**src/rtl/ns_codec_pkg.sv**
```systemverilog
// ---------------------------------------------------------------------------
// ns_codec_pkg
// Shared definitions for the one-hot / binary codec group.
//   - MAX_ONE_HOT_WIDTH / MAX_BIN_WIDTH : widest vector the helpers handle
//   - calc_bin_width()                  : binary index width for a vector
//   - onehot_decode()                   : binary index -> {vec, err}
//   - skid_state_t                      : occupancy states of the skid buffer
// ---------------------------------------------------------------------------
package ns_codec_pkg;

    localparam int MAX_ONE_HOT_WIDTH = 64;
    localparam int MAX_BIN_WIDTH     = 6;

    // Width of a binary index addressing a vector of 'width' bits. A 2-bit
    // vector still needs one index bit, so never return less than 1.
    function automatic int calc_bin_width(input int width);
        return (width <= 2) ? 1 : $clog2(width);
    endfunction

    // Decodes a binary index into a one-hot vector of 'width' live bits.
    // Result layout is {vec, err}, so callers can truncate the result to
    // their own width+1 and keep {vec[width-1:0], err}. Indices at or above
    // 'width' give an all-zero vector with err set.
    function automatic logic [MAX_ONE_HOT_WIDTH:0] onehot_decode(
        input logic [MAX_BIN_WIDTH-1:0] bin,
        input int                       width
    );
        logic [MAX_ONE_HOT_WIDTH-1:0] vec;
        logic                         err;
        if (int'(bin) < width) begin
            vec = {{(MAX_ONE_HOT_WIDTH-1){1'b0}}, 1'b1} << bin;
            err = 1'b0;
        end else begin
            vec = '0;
            err = 1'b1;
        end
        return {vec, err};
    endfunction

    // Occupancy of the 2-entry skid buffer.
    typedef enum logic [1:0] {
        BUF_EMPTY = 2'd0,
        BUF_ONE   = 2'd1,
        BUF_FULL  = 2'd2
    } skid_state_t;

endpackage

```
**src/rtl/ns_bin2onehot_pipe_if.sv**
```systemverilog
// ---------------------------------------------------------------------------
// ns_bin2onehot_pipe_if
// Handshake bundle of the binary-to-one-hot decoder.
//   in_valid/in_ready/bin_code         : binary index stream into the block
//   out_valid/out_ready/one_hot_code/
//   out_err                            : decoded stream out of the block
// Modports:
//   master : the environment (drives indices and out_ready)
//   slave  : the decoder itself
// ---------------------------------------------------------------------------
interface ns_bin2onehot_pipe_if
    import ns_codec_pkg::*;
#(
    parameter int ONE_HOT_WIDTH = 8
);

    localparam int BIN_WIDTH = calc_bin_width(ONE_HOT_WIDTH);

    logic                     in_valid;
    logic                     in_ready;
    logic [BIN_WIDTH-1:0]     bin_code;
    logic                     out_valid;
    logic                     out_ready;
    logic [ONE_HOT_WIDTH-1:0] one_hot_code;
    logic                     out_err;

    modport master (
        output in_valid,
        output bin_code,
        output out_ready,
        input  in_ready,
        input  out_valid,
        input  one_hot_code,
        input  out_err
    );

    modport slave (
        input  in_valid,
        input  bin_code,
        input  out_ready,
        output in_ready,
        output out_valid,
        output one_hot_code,
        output out_err
    );

endinterface

```
**src/rtl/ns_skid_buf.sv**
```systemverilog
// ---------------------------------------------------------------------------
// ns_skid_buf
// Two-entry skid buffer: an output register plus one skid register, so the
// upstream sees a registered in_ready and the stream still moves one word
// per cycle when the downstream is always ready.
// Ports:
//   clk, rst             : clock, synchronous active-high reset
//   in_valid/in_ready    : upstream handshake (in_ready is a flop)
//   in_data              : word accepted on in_valid & in_ready
//   out_valid/out_ready  : downstream handshake
//   out_data             : word at the head of the buffer
// ---------------------------------------------------------------------------
module ns_skid_buf
    import ns_codec_pkg::*;
#(
    parameter int DATA_WIDTH = 9
) (
    input  logic                  clk,
    input  logic                  rst,
    input  logic                  in_valid,
    output logic                  in_ready,
    input  logic [DATA_WIDTH-1:0] in_data,
    output logic                  out_valid,
    input  logic                  out_ready,
    output logic [DATA_WIDTH-1:0] out_data
);

    skid_state_t           state_q;
    skid_state_t           state_d;
    logic                  in_ready_q;
    logic                  in_ready_d;
    logic [DATA_WIDTH-1:0] out_reg_q;
    logic [DATA_WIDTH-1:0] skid_q;
    logic                  load_out_from_in;
    logic                  load_out_from_skid;
    logic                  load_skid;
    logic                  accept;
    logic                  xfer;

    assign accept    = in_valid & in_ready_q;
    assign xfer      = (state_q != BUF_EMPTY) & out_ready;
    assign in_ready  = in_ready_q;
    assign out_valid = (state_q != BUF_EMPTY);
    assign out_data  = out_reg_q;

    // Next-state and register-load decisions. The output register is always
    // the head of the FIFO; the skid register only fills when a word arrives
    // while the head is stalled. in_ready for the next cycle is taken from
    // the next state, which keeps out_ready off any combinational path to
    // in_ready while still reopening the input one cycle after a drain.
    always_comb begin
        state_d            = state_q;
        load_out_from_in   = 1'b0;
        load_out_from_skid = 1'b0;
        load_skid          = 1'b0;
        case (state_q)
            BUF_EMPTY: begin
                if (accept) begin
                    state_d          = BUF_ONE;
                    load_out_from_in = 1'b1;
                end
            end
            BUF_ONE: begin
                if (accept && xfer) begin
                    load_out_from_in = 1'b1;
                end else if (accept) begin
                    state_d   = BUF_FULL;
                    load_skid = 1'b1;
                end else if (xfer) begin
                    state_d = BUF_EMPTY;
                end
            end
            BUF_FULL: begin
                if (xfer) begin
                    state_d            = BUF_ONE;
                    load_out_from_skid = 1'b1;
                end
            end
            default: begin
                state_d = BUF_EMPTY;
            end
        endcase
        in_ready_d = (state_d != BUF_FULL);
    end

    // State, ready flop and the two data registers. Reset drops every
    // buffered word and holds in_ready low for the first cycle afterwards.
    always_ff @(posedge clk) begin
        if (rst) begin
            state_q    <= BUF_EMPTY;
            in_ready_q <= 1'b0;
            out_reg_q  <= '0;
            skid_q     <= '0;
        end else begin
            state_q    <= state_d;
            in_ready_q <= in_ready_d;
            if (load_out_from_in) begin
                out_reg_q <= in_data;
            end else if (load_out_from_skid) begin
                out_reg_q <= skid_q;
            end
            if (load_skid) begin
                skid_q <= in_data;
            end
        end
    end

endmodule

```
**src/rtl/ns_bin2onehot_pipe.sv**
```systemverilog
// ---------------------------------------------------------------------------
// ns_bin2onehot_pipe
// Pipelined binary-to-one-hot decoder with a 2-entry skid buffer and a
// saturating debug counter of out-of-range indices.
// Ports:
//   clk, rst  : clock, synchronous active-high reset
//   bus       : handshake bundle (slave side), see ns_bin2onehot_pipe_if
//   err_clr   : clears err_cnt (an error accepted in the same cycle counts 1)
//   err_cnt   : saturating count of accepted out-of-range indices
// ---------------------------------------------------------------------------
module ns_bin2onehot_pipe
    import ns_codec_pkg::*;
#(
    parameter int ONE_HOT_WIDTH = 8,
    parameter int ERR_CNT_WIDTH = 8
) (
    input  logic                     clk,
    input  logic                     rst,
    ns_bin2onehot_pipe_if.slave      bus,
    input  logic                     err_clr,
    output logic [ERR_CNT_WIDTH-1:0] err_cnt
);

    localparam int BIN_WIDTH = calc_bin_width(ONE_HOT_WIDTH);
    localparam int ENTRY_W   = ONE_HOT_WIDTH + 1;

    logic [BIN_WIDTH-1:0] bin_idx;
    logic [ENTRY_W-1:0]   entry_in;
    logic [ENTRY_W-1:0]   entry_out;
    logic                 err_inc;

    // Decoding happens before the buffer, so each stored entry is already
    // {one_hot_code, out_err}; truncating the wide helper result keeps
    // exactly the live vector bits plus the error flag.
    assign bin_idx  = bus.bin_code;
    assign entry_in = ENTRY_W'(onehot_decode(MAX_BIN_WIDTH'(bin_idx), ONE_HOT_WIDTH));
    assign err_inc  = bus.in_valid & bus.in_ready & entry_in[0];

    ns_skid_buf #(
        .DATA_WIDTH (ENTRY_W)
    ) u_skid_buf (
        .clk       (clk),
        .rst       (rst),
        .in_valid  (bus.in_valid),
        .in_ready  (bus.in_ready),
        .in_data   (entry_in),
        .out_valid (bus.out_valid),
        .out_ready (bus.out_ready),
        .out_data  (entry_out)
    );

    assign bus.one_hot_code = entry_out[ENTRY_W-1:1];
    assign bus.out_err      = entry_out[0];

    // Error counter counts at accept time, so output backpressure has no
    // effect on it. A clear coinciding with an error leaves that error
    // counted, and the count sticks at all-ones instead of wrapping.
    always_ff @(posedge clk) begin
        if (rst) begin
            err_cnt <= '0;
        end else if (err_clr) begin
            err_cnt <= err_inc ? ERR_CNT_WIDTH'(1) : '0;
        end else if (err_inc && (err_cnt != '1)) begin
            err_cnt <= err_cnt + ERR_CNT_WIDTH'(1);
        end
    end

endmodule

```
**src/flat_wrapper.sv**
```systemverilog
// flat-port wrapper written by rule: the top's interface ports become plain ports
module ns_bin2onehot_pipe_flat import ns_codec_pkg::*;
#(
    parameter int ONE_HOT_WIDTH = 8,
    parameter int ERR_CNT_WIDTH = 8
)
  (clk, rst, err_clr, err_cnt, bus_in_valid, bus_bin_code, bus_out_ready, bus_in_ready, bus_out_valid, bus_one_hot_code, bus_out_err);
  ns_bin2onehot_pipe_if #(.ONE_HOT_WIDTH(ONE_HOT_WIDTH)) bus_i ();
  input  logic clk;
  input  logic rst;
  input  logic err_clr;
  output logic [ERR_CNT_WIDTH-1:0] err_cnt;
  input wire logic [$bits(bus_i.in_valid)-1:0] bus_in_valid;
  input wire logic [$bits(bus_i.bin_code)-1:0] bus_bin_code;
  input wire logic [$bits(bus_i.out_ready)-1:0] bus_out_ready;
  output wire logic [$bits(bus_i.in_ready)-1:0] bus_in_ready;
  output wire logic [$bits(bus_i.out_valid)-1:0] bus_out_valid;
  output wire logic [$bits(bus_i.one_hot_code)-1:0] bus_one_hot_code;
  output wire logic [$bits(bus_i.out_err)-1:0] bus_out_err;
  assign bus_i.in_valid = bus_in_valid;
  assign bus_i.bin_code = bus_bin_code;
  assign bus_i.out_ready = bus_out_ready;
  assign bus_in_ready = bus_i.in_ready;
  assign bus_out_valid = bus_i.out_valid;
  assign bus_one_hot_code = bus_i.one_hot_code;
  assign bus_out_err = bus_i.out_err;
  ns_bin2onehot_pipe #(.ONE_HOT_WIDTH(ONE_HOT_WIDTH), .ERR_CNT_WIDTH(ERR_CNT_WIDTH)) u_core (.clk(clk), .rst(rst), .bus(bus_i), .err_clr(err_clr), .err_cnt(err_cnt));
endmodule
```
**config.mk**
```make
export PLATFORM = ihp-sg13g2
export DESIGN_NAME = ns_bin2onehot_pipe_flat
export DESIGN_NICKNAME = d
export VERILOG_FILES = /design/src/rtl/ns_codec_pkg.sv /design/src/rtl/ns_bin2onehot_pipe_if.sv /design/src/rtl/ns_skid_buf.sv /design/src/rtl/ns_bin2onehot_pipe.sv /design/src/flat_wrapper.sv
export SDC_FILE = /design/constraint.sdc
export NUM_CORES = 1
export LEC_CHECK = 0
export BUFFER_PORTS_ARGS = -buffer_cell sg13g2_buf_2
export CAP_MARGIN = 20
export CORE_UTILIZATION = 42
export CTS_BUF_LIST = sg13g2_buf_4 sg13g2_buf_8 sg13g2_buf_16
export DETAILED_ROUTE_END_ITERATION = 7
export GPL_TIMING_DRIVEN = 1
export HOLD_SLACK_MARGIN = 0.1
export PLACE_DENSITY = 0.67
export REMOVE_ABC_BUFFERS = 1
export SETUP_SLACK_MARGIN = 0.5
export SLEW_MARGIN = 30
export SYNTH_ARGS = -nofsm -noshare
export SYNTH_HDL_FRONTEND = slang
export SYNTH_SLANG_ARGS = --single-unit
```
**constraint.sdc**
```tcl
create_clock -name clk -period 0.9 [get_ports clk]
set_input_delay 0.09 -clock clk [delete_from_list [all_inputs] [get_ports clk]]
set_output_delay 0.09 -clock clk [all_outputs]
set_load 0.005 [all_outputs]
```
==> impl_metrics.json <==
{
  "fin_ws_ps": -1.67,
  "powerDensity_nw_per_um2": 704,
  "clk_latency_ps": 190,
  "syn_to_final_growth_pct": 35.3,
  "clkTransAtPathRegs_ps": 40,
  "drive_gt1_share_pct": 34.3,
  "ys_types": 24,
  "routed_wl_um": 3590,
  "vias_per_cell": 5.13,
  "numCtsBuffers": 5,
  "initial_core_util_pct": 44.2,
  "die_w_um": 102,
  "cts_tree": "done",
  "slowest_stage": "dfrbpq_2",
  "final_nets": 187,
  "antenna_found_initial": 0,
  "period_needed_ps": 902,
  "yosys_warnings": 1,
  "gr-usage-all-layers_pct": 5.30,
  "end_kind": "register",
  "total_power_mw": 1.79,
  "synth_area_leader_cell": "dfrbpq_1",
  "yosysSeqAreaShare_pct": 49.4,
  "violations": "negative setup slack",
  "vias": 914,
  "place_area_sq_um": 2250,
  "final_core_util_pct": 59.8,
  "timing.fmax_mhz": 1110,
  "synth_top_area_share_pct": 49.4,
  "dieArea_sq_um": 10400,
  "yosys.area_share.simple_pct": 22.8,
  "cp_slowest_stage_delay_ps": 190,
  "setup_viol": 1,
  "design_area_sq_um": 2550,
  "grt_overflow": 0,
  "syn_avg_cell_area_sq_um": 15.6,
  "grt_first_pass_wirelength_um": 6000,
  "cts_sinks": 19,
  "worst_ir_drop_vdd_mv": 5.53,
  "synth-xor-area-share_pct": 0,
  "crit_type": "register to register",
  "wl_per_cell_um": 20.2,
  "cts-root-buf": "buf_4",
  "grt_max_degree": 9,
  "status": "finished, violations left",
  "synth_comb_area_leader": "simple AND/OR/NAND/NOR gates",
  "total_leakage_power_nw": 119,
  "slew_headroom_pct": 92.5,
  "rsz0062_at_grt": "yes",
  "min_period_over_period_pct": 100,
  "core_region_area_sq_um": 4260,
  "io-pin-count": 27,
  "fin_setup_tns_ps": -1.67,
  "synth_area_sq_um": 1880,
  "grt_pass1_vias": 969,
  "n_antenna_cell": 0,
  "synth.mux.area_fraction_pct": 6.74,
  "hold_viol": 0,
  "synth_compound_area_share_pct": 12.8,
  "synth_cells": 121,
  "gp_congestion": 0.490,
  "drv_cap": 0,
  "worst_slew_pin_slew_ps": 188,
  "holdWs_ps": 83.4,
  "startpoint_type": "register",
  "rows": 17,
  "clk_path_buf_depth": 2,
  "ys.flop_type": "dfrbpq_1",
  "portBuffers": 16,
  "fillers": 243,
  "clock_skew_ps": 4.14,
  "htree_levels": 2,
  "cp_max_fo": 5,
  "hpwl_um": 2580,
  "drc": 0,
  "taps": 0,
  "slew_violations": 0,
  "critPathArrivalTime_ps": 970,
  "crit_required_ps": 970,
  "drv_fanout": 0,
  "ant_nets": 0,
  "ys_ff_latch": 19,
  "drtIter0Drc": 46,
  "die_h_um": 102,
  "synthTopCellsByArea": "dfrbpq_1 49%, a21oi_1 7.7%, mux2_1 6.7%",
  "crit_chain": "nand3b_1 > buf_4 > buf_2 > buf_8 > o21ai_1 > a21oi_2",
  "min_path_type": "input pin to register",
  "first_pass_iters": 4
}
-- cell usage after synthesis (3+ instances only) --
library cell and number:
nor2b_1 4, nor2_1 12, a21oi_1 16, nand2_1 9, nand3_1 3, o21ai_1 9, nor3_1 8, inv_1 4
buf_1 11, dfrbpq_1 19, nand2b_1 3, mux2_1 7
-- cells by family after synthesis --
group / Yosys count
compound gates: 26
buf+inv: 18
flops: 19
mux: 7
other cells: 2
simple gates: 49
-- final cells by class --
class	count	area, sq um	share of cell area (%)
Inverter	4	29.0	1.14
Sequential cell	19	938	36.8
Tie cell	28	203	7.98
Timing Repair Buffer	39	412	16.2
Clock buffer	5	72.6	2.85
Multi-Input combinational cell	82	887	34.8
Clock inverter	1	5.44	0.214
-- where the power goes --
part           switching [mW]  internal, mW
sequential             0.0101          1.18
combinational           0.106        0.0986
clock                   0.192         0.207
total                   0.308          1.49
-- routing by layer --
metal,vias to the layer above,wire length [um],global-route usage [%]
Metal4,0,42,0
Metal5,-,0,0
Metal3,15,1450,7.74
Metal1,502,-,-
Metal2,397,2100,14.4
-- path summary, 6_finish.rpt --
path                                 from                           to  slack [ps]  cells after the start
max          u_core.u_skid_buf.state_q[1]  u_core.u_skid_buf.skid_q[3]          -2                      6
max reg2reg  u_core.u_skid_buf.state_q[1]  u_core.u_skid_buf.skid_q[3]          -2                      6
min                                   rst  u_core.u_skid_buf.skid_q[1]          80                      2
min reg2reg   u_core.u_skid_buf.skid_q[5]  u_core.u_skid_buf.skid_q[5]         310                      2
-- what timing repair did --
action                                  in CTS  in global routing
endpoints found under the hold margin        5                  4
pin swaps                                   12                 10
gates resized for setup                     15                 22
setup buffers                                4                  3
endpoints found under the setup margin      29                 29
-- registers in the layout (all words and copies together) (netlist names) --
signal and flops:
u_core.u_skid_buf.out_data 8, u_core.u_skid_buf.skid_q 8, u_core.u_skid_buf.state_q 2, u_core.u_skid_buf.in_ready 1
-- placed cells by master, fill, tap and decap left out, types with 2 or more instances in the layout --
cell	instances
buf_1	11
nor2_1	9
mux2_1	7
tielo	9
dfrbpq_1	15
nor2b_1	3
nand3_1	3
buf_2	22
nand2b_1	2
and2_1	2
nand2_2	3
a21oi_2	8
nor3_1	6
nand2_1	6
nand2b_2	2
nor3_2	2
buf_8	5
buf_4	6
dfrbpq_2	4
o21ai_1	9
tiehi	19
nor2_2	5
a21oi_1	8
inv_1	3
nand3b_1	2
-- metrics by stage --
| stage | worst slack (ps) | cells |
|---|---|---|
| finish | -1.67 | 178 |
| global route | -60.6 | 178 |
| CTS | 28.4 | 175 |
| detailed placement | -24.9 | 165 |
| global placement | 0.0852 | 165 |
| floorplan | -175 | 133 |
-- worst max-delay path: cells and delay by family (launching register included) --
kind / cells / cell delay [ps]
DFF: 1 / 190
and+or+nand+nor: 1 / 120
buffers and inverters: 3 / 270
AOI/OAI and AO/OA: 2 / 200
Power figures use the tool's default switching activity.
